--- src/rtl/seq_divider_pkg.sv ---
// Shared definitions for the sequential restoring divider.
package seq_divider_pkg;

    typedef enum logic [1:0] {
        IDLE = 2'd0,
        CALC = 2'd1,
        DONE = 2'd2
    } state_t;

endpackage

--- src/rtl/seq_divider_add_sub.sv ---
// Ripple-carry adder/subtractor: M=0 computes A+B, M=1 computes A-B.
// On subtraction, CarryOut=1 means no borrow occurred.
module add_sub #(
    parameter int W = 4
) (
    input  logic [W-1:0] A,
    input  logic [W-1:0] B,
    input  logic         M,
    output logic [W-1:0] Sum,
    output logic         CarryOut
);

    logic [W-1:0] bx;

    assign bx = B ^ {W{M}};

    always_comb begin
        logic carry;
        carry = M;
        Sum   = '0;
        for (int i = 0; i < W; i++) begin
            Sum[i] = A[i] ^ bx[i] ^ carry;
            carry  = (A[i] & bx[i]) | (A[i] & carry) | (bx[i] & carry);
        end
        CarryOut = carry;
    end

endmodule

--- src/rtl/seq_divider.sv ---
// Multi-cycle unsigned restoring divider: one quotient bit per CALC cycle,
// with a single-cycle shortcut for division by zero.
module seq_divider
    import seq_divider_pkg::*;
#(
    parameter int N = 4
) (
    input  logic         clk,
    input  logic         rst,
    input  logic         start,
    input  logic [N-1:0] dividend,
    input  logic [N-1:0] divisor,
    output logic         busy,
    output logic         done,
    output logic [N-1:0] quotient,
    output logic [N-1:0] remainder,
    output logic         div_by_zero
);

    localparam int CW = $clog2(N);

    state_t        state_q, state_d;
    logic [N-1:0]  dvd_q, dvd_d;
    logic [N-1:0]  dvs_q, dvs_d;
    logic [N:0]    rem_q, rem_d;
    logic [CW-1:0] cnt_q, cnt_d;
    logic [N-1:0]  quotient_q, quotient_d;
    logic [N-1:0]  remainder_q, remainder_d;
    logic          dbz_q, dbz_d;

    logic [N:0]    shifted;
    logic [N:0]    diff;
    logic [N:0]    newRem;
    logic          carryOut;
    logic          noBorrow;

    assign shifted = {rem_q[N-1:0], dvd_q[N-1]};

    add_sub #(
        .W(N + 1)
    ) u_trialSub (
        .A       (shifted),
        .B       ({1'b0, dvs_q}),
        .M       (1'b1),
        .Sum     (diff),
        .CarryOut(carryOut)
    );

    // A set bit shifted out of the top means the value certainly exceeds the divisor.
    assign noBorrow = carryOut | rem_q[N];
    assign newRem   = noBorrow ? diff : shifted;

    always_comb begin
        state_d     = state_q;
        dvd_d       = dvd_q;
        dvs_d       = dvs_q;
        rem_d       = rem_q;
        cnt_d       = cnt_q;
        quotient_d  = quotient_q;
        remainder_d = remainder_q;
        dbz_d       = dbz_q;
        case (state_q)
            IDLE: begin
                if (start) begin
                    if (divisor != '0) begin
                        dvd_d   = dividend;
                        dvs_d   = divisor;
                        rem_d   = '0;
                        cnt_d   = CW'(N - 1);
                        dbz_d   = 1'b0;
                        state_d = CALC;
                    end else begin
                        quotient_d  = '1;
                        remainder_d = dividend;
                        dbz_d       = 1'b1;
                        state_d     = DONE;
                    end
                end
            end
            CALC: begin
                rem_d = newRem;
                dvd_d = {dvd_q[N-2:0], noBorrow};
                cnt_d = cnt_q - 1'b1;
                if (cnt_q == '0) begin
                    quotient_d  = {dvd_q[N-2:0], noBorrow};
                    remainder_d = newRem[N-1:0];
                    state_d     = DONE;
                end
            end
            DONE:    state_d = IDLE;
            default: state_d = IDLE;
        endcase
    end

    always_ff @(posedge clk or posedge rst) begin
        if (rst) begin
            state_q     <= IDLE;
            dvd_q       <= '0;
            dvs_q       <= '0;
            rem_q       <= '0;
            cnt_q       <= '0;
            quotient_q  <= '0;
            remainder_q <= '0;
            dbz_q       <= 1'b0;
        end else begin
            state_q     <= state_d;
            dvd_q       <= dvd_d;
            dvs_q       <= dvs_d;
            rem_q       <= rem_d;
            cnt_q       <= cnt_d;
            quotient_q  <= quotient_d;
            remainder_q <= remainder_d;
            dbz_q       <= dbz_d;
        end
    end

    assign busy        = (state_q != IDLE);
    assign done        = (state_q == DONE);
    assign quotient    = quotient_q;
    assign remainder   = remainder_q;
    assign div_by_zero = dbz_q;

endmodule
--- config.mk ---
export PLATFORM = asap7
export DESIGN_NAME = seq_divider
export DESIGN_NICKNAME = d
export VERILOG_FILES = /design/src/rtl/seq_divider_pkg.sv /design/src/rtl/seq_divider_add_sub.sv /design/src/rtl/seq_divider.sv
export SDC_FILE = /design/constraint.sdc
export NUM_CORES = 1
export LEC_CHECK = 0
export ABC_AREA = 1
export BUFFER_PORTS_ARGS = -buffer_cell BUFx4_ASAP7_75t_R
export CORE_MARGIN = 2.5
export CORE_UTILIZATION = 45
export CORNER = BC
export DETAILED_ROUTE_END_ITERATION = 8
export GPL_TIMING_DRIVEN = 0
export PLACE_DENSITY = 0.69
export SYNTH_ARGS = -nofsm -noshare
export SYNTH_HDL_FRONTEND = slang
export SYNTH_SLANG_ARGS = --single-unit
--- constraint.sdc ---
# times in ps, capacitances in fF
create_clock -name clk -period 310 [get_ports clk]
set_clock_uncertainty 15 [all_clocks]
set_input_delay 46.5 -clock clk [delete_from_list [all_inputs] [get_ports clk]]
set_output_delay 46.5 -clock clk [all_outputs]
set_load 0.5 [all_outputs]
# == Yosys cells after proc, flatten, opt, wreduce, memory -nomap -nowiden ==
# Cells that the tools add are included.
# word_totals
regBits,26
wordCells,83
# classes
add_sub_neg,1
n_eq_ne,6
mux,23
bitwise_logic,35
reduce_logical,10
# ops
op,count
$mux W4,8
$pmux W4 S2,3
$mux W5,3
$and A1 B1 Y1,13
$or A1 B1 Y1,11
$mux W2,5
$pmux W5 S2,1
$xor A1 B1 Y1,9
$ne A2 B2 Y1 const B,4
$pmux W2 S2,2
$reduce_and A3 Y1,2
$not A4 Y5,1
$logic_not A2 Y1,2
$reduce_and A2 Y1,2
$reduce_and A4 Y1,1
$reduce_bool A2 Y1,2
$reduce_bool A4 Y1,1
$eq A2 B1 Y1 const B,1
$eq A2 B2 Y1 const B,1
$sub A2 B1 Y2 const B,1
$mux W1,1
$not A1 Y1,1

# == Logic depth before layout (Yosys ltp) ==
# Gate-level depths: netlist (run 1).
# depth
depth_word,20
mapped_depth,11
depth_no_buf,11

# == By module ==
# A second synthesis (run 1) with hierarchy kept.
# unflattened
hier_cells,182
hier_area_um2,24.305
# by_module_without_submodules
module,instances,cells_each,area_per_inst_um2,seq_area_each_um2
seq_divider,1,161,21.972,9.856
add_sub,1,21,2.333,0.000

# == Least setup slack after synthesis (run 1) ==
# OpenSTA, ideal clock, no wires.
# synth_path
path_type,reg2reg
from,register dvd_q[3]
to,register rem_q[1]
setup_time_ps,6.5
arrival_time_ps,230.3
required_ps,288.5
path_slack_ps,58.2
stages_incl_launch_ff,12
n_path_buf,0
synth_period_minus_slack_ps,251.8
cell_sequence,DFFASRHQNx1 INVx1 NOR2x1 FAx1 INVx1 FAx1 FAx1 AND2x2 NAND2x1 NOR2x1 OAI21x1 OAI21x1
# synth_via
elab_chain_len,18
elab_cells_between_ends,23
classes_between,mux: 2; bitwise: 21
# synth_rtl
element,line_no,source
start: declaration,seq_divider.sv:23,"logic [N-1:0] dvd_q, dvd_d;"
start signal: assignment,seq_divider.sv:107,dvd_q <= dvd_d;
$and A1 B1 Y1,seq_divider_add_sub.sv:23,carry = (A[i] & bx[i]) | (A[i] & carry) | (bx[i] & carry);
$or A1 B1 Y1 * (2 in series),seq_divider_add_sub.sv:23,
$and A1 B1 Y1,seq_divider_add_sub.sv:23,
$or A1 B1 Y1 (2 in series),seq_divider_add_sub.sv:23,
$and A1 B1 Y1,seq_divider_add_sub.sv:23,
$or A1 B1 Y1 (2 in series),seq_divider_add_sub.sv:23,
$and A1 B1 Y1,seq_divider_add_sub.sv:23,
$or A1 B1 Y1 (2 in series),seq_divider_add_sub.sv:23,
$and A1 B1 Y1,seq_divider_add_sub.sv:23,
$or A1 B1 Y1 (2 in series),seq_divider_add_sub.sv:23,
$or A1 B1 Y1,seq_divider.sv:50,assign noBorrow = carryOut | rem_q[N];
$mux W5 *,seq_divider.sv:51,assign newRem = noBorrow ? diff : shifted;
$pmux W5 S2 *,seq_divider.sv:62,case (state_q)
end signal: assignment,seq_divider.sv:109,rem_q <= rem_d;
end: declaration,seq_divider.sv:25,"logic [N:0] rem_q, rem_d;"
# Mark *: on every way between the ends. The rest lies on a longest branch, timed or not.
# A chain may end at the register's enable or synchronous reset.

# == Worst setup path after layout (run 1) ==
# layout_path
from,register dvd_q[3]
to,register rem_q[2]
# layout_via
elab_chain_len,18
elab_cells_between_ends,23
classes_between,mux: 2; bitwise: 21
# layout_rtl
element,line_no
$and A1 B1 Y1,seq_divider_add_sub.sv:23
$or A1 B1 Y1 * (2 in series),seq_divider_add_sub.sv:23
$and A1 B1 Y1,seq_divider_add_sub.sv:23
$or A1 B1 Y1,seq_divider_add_sub.sv:23
$or A1 B1 Y1 *,seq_divider_add_sub.sv:23
$and A1 B1 Y1,seq_divider_add_sub.sv:23
$or A1 B1 Y1 (2 in series),seq_divider_add_sub.sv:23
$and A1 B1 Y1,seq_divider_add_sub.sv:23
$or A1 B1 Y1 (2 in series),seq_divider_add_sub.sv:23
$and A1 B1 Y1,seq_divider_add_sub.sv:23
$or A1 B1 Y1 (2 in series),seq_divider_add_sub.sv:23
$or A1 B1 Y1,seq_divider.sv:50
$mux W5 *,seq_divider.sv:51
$pmux W5 S2 *,seq_divider.sv:62
# Marked as above.

==> results of run 1 <==
==> routing by layer <==
layer / track usage / vias up / part of all wire
M4: 0.0189 / 15 / 0.10
M2: 0.0694 / 816 / 0.37
M6: 0 / 0 / 0.0051
M5: 0.00965 / 2 / 0.035
M7: 0 / - / 0
M3: 0.0692 / 67 / 0.49
M1: - / 563 / -
==> cells by family (layout without fill, tap and decap cells) <==
logic type	count (synthesis)	count (layout)	synth area share
other	1	26	0.00194
and+or+nand+nor	53	53	0.245
AOI/OAI and AO/OA	42	42	0.207
adders and majority gates	3	3	0.0272
buffers and inverters	33	58	0.0739
xor gates and xnor gates	1	1	0.00713
DFF	26	26	0.438
==> worst min path at each step <==
stage / endpoint / start / slack, ps / cells after the start
after CTS: dvs_q[0] / divisor[0] / 10 / 2
after floorplan: cnt_q[1] / cnt_q[1] / 21 / 1
final: dvs_q[2] / divisor[2] / 10 / 2
after detailed placement: quotient[3] / quotient[3] / 23 / 1
after global routing: dvs_q[2] / divisor[2] / 8 / 2
after global placement: cnt_q[1] / cnt_q[1] / 23 / 1
==> power by group <==
group | switching (mW) | internal (mW) | total (mW)
Combinational | 0.299 | 0.213 | 0.512
Clock | 0.0406 | 0.0153 | 0.0559
Sequential | 0.0578 | 0.212 | 0.270
Total | 0.397 | 0.441 | 0.838
==> sequential cells by signal (all words and copies together) (netlist names) <==
signal and flops:
rem_q 5, dvd_q 4, dvs_q 4, quotient 4
remainder 4, cnt_q 2, state_q 2, div_by_zero 1
==> cell type report <==
| type | instances | area [um2] |
|---|---|---|
| Tap cell | 50 | 1.46 |
| Fill cell | 256 | 19.9 |
| Clock buffer | 3 | 0.219 |
| Timing Repair Buffer | 21 | 2.14 |
| Sequential cell | 26 | 9.86 |
| Buffer | 1 | 0.117 |
| Multi-Input combinational cell | 99 | 10.9 |
| Tie cell | 26 | 1.14 |
| Clock inverter | 1 | 0.0729 |
| Inverter | 32 | 1.55 |
==> worst register-to-register path, stage delays in order, from the launching register on <==
cell and delay, ps:
DFFASRHQNx1 58, INVx1 13, NOR2x1 11, FAx1 17
INVx1 13, FAx1 24, FAx1 30, AND2x2 24
NAND2x1 23, NOR2x1 15, OAI21x1 17, OAI21x1 10
==> synth_stat cells <==
cell type and number:
OR2x2 1, NAND3x1 4, NAND2x2 3, NOR2x1 21
AO21x1 6, AOI21x1 11, NOR2x2 2, AOI22x1 1
FAx1 3, OAI21x1 15, TIEHIx1 1, AND3x1 1
INVx1 29, BUFx4f 1, OA21x2 8, NOR3x1 4
INVx6 1, INVx4 1, INVx3 1, DFFASRHQNx1 26
AND2x2 3, XNOR2x2 1, NAND2x1 14, AO22x1 1
==> results.cfg, run 1 <==
[setup_path]
path_class = register to register
regToRegSetupSlack_ps = 38
crit_fanout = 5
path_depth = 11
arrival_ps = 293
r2r_cells = 11
critPathLaunch = dvd_q[3]
cpLargestDelayFamily = simple AND/OR/NAND/NOR gates
path_cells = INVx1 > NOR2x1 > FAx1 > INVx1 > FAx1 > FAx1 > AND2x2 > NAND2x1 > NOR2x1 > OAI21x1 > OAI21x1
crit_slowest_cell = DFFASRHQNx1
r2r-start = dvd_q[3]
start_kind = register
crit_top_cell = FAx1
crit_end = rem_q[2]
critical_path_buf_inv_count = 2
required_ps = 331
slowest_delay_ps = 58
cp-end-kind = register
r2r_end = rem_q[2]

[cells_and_area]
fin_util = 0.580
layout-drive-gt1-share = 0.225
finalInstanceArea_um2 = 27.5
instances_no_fill = 259
diodes = 0
area_growth_pct = 22.2
layout.nets = 224
layout_common_cells = INVx1, DFFASRHQNx1, TIEHIx1, NOR2x1, BUFx4
final_common_cell = INVx1

[detailed_routing]
first_pass_iters = 4
wl_per_cell_um = 1.53
m3WireLength_um = 192
num_vias = 1463
wl_m2_um = 145
drt_iter0_markers = 30
wl_um = 395
dr_wl_m4_um = 40
via_per_inst = 5.65
drtAntennaViolNets = 0
route.detailed.drc = 0

[cts]
htreeDepth = 1
cts_sinks = 26
cts-root-buf = BUFx2
cts_tree = done
clkLatencyLatePin_ps = 38
clk_pin_slew_ps = 35
cts_buffer_depth = 2
numCtsBuffers = 3
cts_resized = 0
postCtsSetupRepairBufs = 0
holdBufCountCts = 0

[placement]
place.detailed.instances = 255
dpl-instance-area_um2 = 27.2
portBuffers = 21
dpl.hpwl_um = 333
finalWeightedCongestion = 0.510
dp_slack_ps = 39.8

[sta]
max_freq_mhz = 3680
max_slew_margin = 0.492
final_hold_viol_count = 0
holdWs_ps = 10.1
tightest_slew_ps = 163
finalSetupViolCount = 0
slew_viol_final = 0
layout_setup_ws_ps = 38.5
fin_crit_ps = 272
min_period_over_period = 0.876
rsz0062_at_grt = false
finalSetupTns_ps = 0

[synth]
syn-cell-area_um2 = 22.5
synth.largest_area_cell = DFFASRHQNx1
ys_ff_latch = 26
postSynthAreaPerCell_um2 = 0.141
yosysUniqueCellTypes = 24
synth.area.top_cells = DFFASRHQNx1, NOR2x1, OAI21x1, AOI21x1, INVx1
ys_seq_area_frac = 0.438
yosysTopAreaCellShare = 0.438
syn_inst = 159
yosys_warnings = 1

[global_routing]
overflow = 0
grt_pass1_vias = 1410
grt_max_degree = 27
grt_pass1_wl_um = 673
grt.total_usage = 0.0344

[floorplan]
start_util = 0.475
dieArea_um2 = 146
rows = 25
ioPinCount = 22
fp.dieH_um = 12.1
core_area_um2 = 47.4
die_x_um = 12.1

[power]
leakage_nw = 12.5
total_power_mw = 0.838
vdd_drop_max_uv = 4980
pwr_density_cell_mw_per_mm2 = 30500

[outcome]
status = completed

[min_path]
holdCritPathClass = input port to register

[flow_run]
maxCapViolations = 0
Power figures use the tool's default switching activity.
==> run 2, diff against run 1 <==
--- a/config.mk
+++ b/config.mk
@@ -13,6 +13,7 @@
 export DETAILED_ROUTE_END_ITERATION = 8
 export GPL_TIMING_DRIVEN = 0
 export PLACE_DENSITY = 0.69
+export RECOVER_POWER = 100
 export SYNTH_ARGS = -nofsm -noshare
 export SYNTH_HDL_FRONTEND = slang
 export SYNTH_SLANG_ARGS = --single-unit
==> run 2 against run 1 <==
Compared with the run above:
- sequential power hardly changed
- count of clock-buffer cells in the layout did not move
- die area stayed put
- critical endpoint unchanged
- total power is 1.2% lower
- utilization fell by 0.52 points
- wire length increased by 0.51%
- maximum frequency shrank 0.25%
- critical path depth unchanged
- highest routed layer is now M5
==> results.cfg, run 2 (synthesis results as in run 1) <==
[outcome]
status = completed

[cts]
htreeDepth = 1
clk_pin_slew_ps = 35
cts-root-buf = BUFx2
cts_buffer_depth = 2
numCtsBuffers = 3
cts_resized = 0
holdBufCountCts = 0
clkLatencyLatePin_ps = 38
cts_tree = done
postCtsSetupRepairBufs = 0
cts_sinks = 26

[sta]
tightest_slew_ps = 167
min_period_over_period = 0.878
layout_setup_ws_ps = 37.8
max_slew_margin = 0.479
finalSetupTns_ps = 0
max_freq_mhz = 3670
finalSetupViolCount = 0
final_hold_viol_count = 0
slew_viol_final = 0
fin_crit_ps = 272
rsz0062_at_grt = false

[global_routing]
grt_pass1_vias = 1410
overflow = 0
use_m4 = 0.0189
grt.total_usage = 0.0344
grt_pass1_wl_um = 673
grt_use_m3 = 0.0692
top_usage_layer = M2
use_m2 = 0.0694
grt_max_degree = 27

[detailed_routing]
drt_iter0_markers = 39
via_per_inst = 5.69
route.detailed.drc = 0
num_vias = 1473
wl_um = 397
drtAntennaViolNets = 0
first_pass_iters = 2
wl_per_cell_um = 1.53

[cells_and_area]
fill_cells = 258
multiInputGateArea_um2 = 10.8
layout-drive-gt1-share = 0.201
largest_reg_flops = 5
layout_common_cells = INVx1, DFFASRHQNx1, TIEHIx1, NOR2x1, BUFx4
final_common_cell = INVx1
diodes = 0
layout.nets = 224
area_growth_pct = 21.1
regMostFlops = rem_q
regArea_um2 = 9.86

[placement]
dpl.hpwl_um = 333
dp_slack_ps = 39.8
finalWeightedCongestion = 0.510
portBuffers = 21

[setup_path]
critPathLaunch = dvd_q[3]
cp-end-kind = register
regToRegSetupSlack_ps = 38
r2r_cells = 11
crit_top_cell = FAx1
path_class = register to register
slowest_delay_ps = 58
arrival_ps = 293
required_ps = 331
r2r_end = rem_q[2]
crit_fanout = 5
crit_slowest_cell = DFFASRHQNx1
crit_end = rem_q[2]
path_cells = INVx1 > NOR2x1 > FAx1 > INVx1 > FAx1 > FAx1 > AND2x2 > NAND2x1 > NOR2x1 > OAI21x1 > OAI21x1
r2r-start = dvd_q[3]
start_kind = register

[min_path]
holdCritPathClass = input port to register

[flow_run]
maxCapViolations = 0

[floorplan]
rows = 25
fp.dieH_um = 12.1
dieArea_um2 = 146
start_util = 0.475
ioPinCount = 22
die_x_um = 12.1
core_area_um2 = 47.4

[power]
pwr_density_cell_mw_per_mm2 = 30400
vdd_drop_max_uv = 4830
leakage_nw = 12.2
-- run 2: layout make-up --
type                    count  area share
multi-input cells          99       0.395
flip-flops and latches     26       0.362
repair buffers             21      0.0787
inverters                  32      0.0541
well taps                  50      0.0535
tie cells                  26      0.0418
clock buffers               3     0.00803
plain buffers               1     0.00428
clock inverters             1     0.00268
-- run 2: worst min path at each step --
stage           startpoint          end  cells past startpoint
2_1_floorplan     cnt_q[1]     cnt_q[1]                      1
3_3_place_gp      cnt_q[1]     cnt_q[1]                      1
3_5_place_dp   quotient[3]  quotient[3]                      1
4_1_cts         divisor[0]     dvs_q[0]                      2
5_1_grt         divisor[2]     dvs_q[2]                      2
6_report        divisor[2]     dvs_q[2]                      2
-- run 2: metal layers --
| metal | wire length (um) | vias to the layer above |
|---|---|---|
| M7 | 0 | - |
| M6 | 0 | 0 |
| M5 | 12 | 0 |
| M4 | 40 | 11 |
| M3 | 191 | 57 |
| M2 | 152 | 842 |
| M1 | - | 563 |
-- run 2: report_power, final --
| group | internal (mW) | switching (mW) |
|---|---|---|
| Sequential | 0.212 | 0.0579 |
| Clock | 0.0153 | 0.0407 |
| Combinational | 0.210 | 0.291 |
-- run 2: critical path: cells and delay by family (launching register included) --
family / cells / cell delay (ps)
and+or+nand+nor: 4 / 73
DFF: 1 / 58
buffers and inverters: 2 / 26
AOI/OAI and AO/OA: 2 / 27
adders and majority gates: 3 / 70
-- run 2: metrics by stage --
step | cell area, um2 | cells | hold WS, ps | util | power (mW)
6_report | 27.2 | 259 | 10.0 | 0.575 | 0.828
3_3_place_gp | 27.2 | 255 | 22.6 | 0.574 | 0.784
2_1_floorplan | 23.6 | 184 | 21.5 | - | 0.694
3_5_place_dp | 27.2 | 255 | 23.1 | 0.574 | 0.792
5_1_grt | 27.2 | 259 | 7.96 | 0.575 | 0.865
4_1_cts | 27.5 | 259 | 9.71 | 0.580 | 0.846
==> run 3, diff against run 2 <==
--- a/config.mk
+++ b/config.mk
@@ -8,11 +8,11 @@
 export ABC_AREA = 1
 export BUFFER_PORTS_ARGS = -buffer_cell BUFx4_ASAP7_75t_R
 export CORE_MARGIN = 2.5
-export CORE_UTILIZATION = 45
+export CORE_UTILIZATION = 58
 export CORNER = BC
 export DETAILED_ROUTE_END_ITERATION = 8
 export GPL_TIMING_DRIVEN = 0
-export PLACE_DENSITY = 0.69
+export PLACE_DENSITY = 0.84
 export RECOVER_POWER = 100
 export SYNTH_ARGS = -nofsm -noshare
 export SYNTH_HDL_FRONTEND = slang
==> run 3 against run 2 <==
Compared with the run above:
- largest power group unchanged
- sequential power hardly changed
- highest routed layer unchanged
- via count down 3.5%
- clock power up 18%
- critical path depth unchanged
- sequential share of layout area up 0.097 points
- largest cell class unchanged
==> results.cfg, run 3 (synthesis results as in run 1) <==
[floorplan]
core_area_um2 = 36.6
rows = 22
start_util = 0.615
dieArea_um2 = 126
die_x_um = 11.2
ioPinCount = 22
fp.dieH_um = 11.2

[cts]
htreeDepth = 1
cts_sinks = 26
cts_tree = done
postCtsSetupRepairBufs = 0
cts-root-buf = BUFx2
clkLatencyLatePin_ps = 38
cts_buffer_depth = 2
clk_pin_slew_ps = 31
cts_resized = 0
holdBufCountCts = 0
numCtsBuffers = 3

[global_routing]
grt.total_usage = 0.0416
grt_pass1_wl_um = 661
grt_pass1_vias = 1409
overflow = 0
top_usage_layer = M2
grt_use_m3 = 0.0787
grt_max_degree = 27
use_m2 = 0.0802
use_m4 = 0.0196

[cells_and_area]
area_growth_pct = 20.7
layout_common_cells = INVx1, DFFASRHQNx1, TIEHIx1, NOR2x1, BUFx4
layout.nets = 224
layout-drive-gt1-share = 0.201
largest_reg_flops = 5
multiInputGateArea_um2 = 10.8
fin_util = 0.743
fill_cells = 189
regMostFlops = rem_q
diodes = 0
regArea_um2 = 9.86
final_common_cell = INVx1

[sta]
finalSetupViolCount = 0
max_slew_margin = 0.480
min_period_over_period = 0.868
rsz0062_at_grt = false
tightest_slew_ps = 166
finalSetupTns_ps = 0
final_hold_viol_count = 0
slew_viol_final = 0
max_freq_mhz = 3720
fin_crit_ps = 269
layout_setup_ws_ps = 40.9

[setup_path]
r2r_cells = 11
r2r_end = remainder[3]
r2r-start = dvd_q[3]
path_cells = INVx1 > NOR2x1 > FAx1 > INVx1 > FAx1 > FAx1 > AND2x2 > NAND2x1 > NOR2x1 > OAI21x1 > AOI21x1
regToRegSetupSlack_ps = 41
crit_slowest_cell = DFFASRHQNx1
required_ps = 330
crit_fanout = 5
cp-end-kind = register
start_kind = register
crit_top_cell = FAx1
arrival_ps = 289
path_class = register to register
slowest_delay_ps = 58

[detailed_routing]
drtAntennaViolNets = 0
first_pass_iters = 2
drt_iter0_markers = 20
wl_um = 397
via_per_inst = 5.62
num_vias = 1422
wl_per_cell_um = 1.57
route.detailed.drc = 0

[min_path]
hold_path_startpoint = start
hold_end = state_q[0]
holdCritPathClass = input port to register
holdPathStages = 2

[power]
pwr_density_cell_mw_per_mm2 = 30900
vdd_drop_max_uv = 7740
leakage_nw = 12.3

[flow_run]
maxCapViolations = 0

[placement]
portBuffers = 21
dpl.hpwl_um = 324
finalWeightedCongestion = 0.470
dp_slack_ps = 44.3

[outcome]
status = completed
run 3: cell types whose count changed in the layout (fill, tap and decap cells not counted), sizes merged:
cell | before | now
BUF | 25 | 26
INV | 33 | 32
run 3: stage by stage:
stage	power, mW	hold slack [ps]	cells	instance area (um2)
finish	0.840	10.9	253	27.2
detailed placement	0.791	23.1	249	27.0
floorplan	0.694	21.5	184	23.6
CTS	0.855	10.8	253	27.4
global placement	0.783	22.3	249	27.0
global route	0.874	8.29	253	27.2
run 3: power by group:
group | internal [mW] | switching (mW)
Combinational | 0.210 | 0.292
Sequential | 0.212 | 0.0591
Clock | 0.0278 | 0.0383
run 3: layout make-up:
class	instances	area share
Sequential cell	26	0.363
Clock buffer	4	0.0145
Tie cell	26	0.0419
Timing Repair Buffer	21	0.0789
Buffer	1	0.00429
Inverter	32	0.0542
Multi-Input combinational cell	99	0.396
Tap cell	44	0.0472
run 3: critical path: cells and delay by family, from the launching register on:
| family | cells | cell delay [ps] |
|---|---|---|
| flops | 1 | 58 |
| simple gates | 4 | 72 |
| buf+inv | 2 | 26 |
| compound gates | 2 | 27 |
| fa+ha+maj | 3 | 68 |
run 3: how the worst max path moves through the flow:
stage | from | slack (ps) | end
after floorplan | dvd_q[3] | 58 | rem_q[1]
after CTS | dvd_q[3] | 38 | remainder[0]
after detailed placement | dvd_q[3] | 44 | remainder[2]
after global routing | dvd_q[3] | 28 | remainder[2]
final | dvd_q[3] | 41 | remainder[3]
after global placement | dvd_q[3] | 47 | rem_q[1]
run 3: metal layers:
layer / vias up / wire (um)
M1: 563 / -
M2: 769 / 135
M3: 73 / 191
M4: 17 / 37
M5: 0 / 33
M6: 0 / 0
M7: - / 0
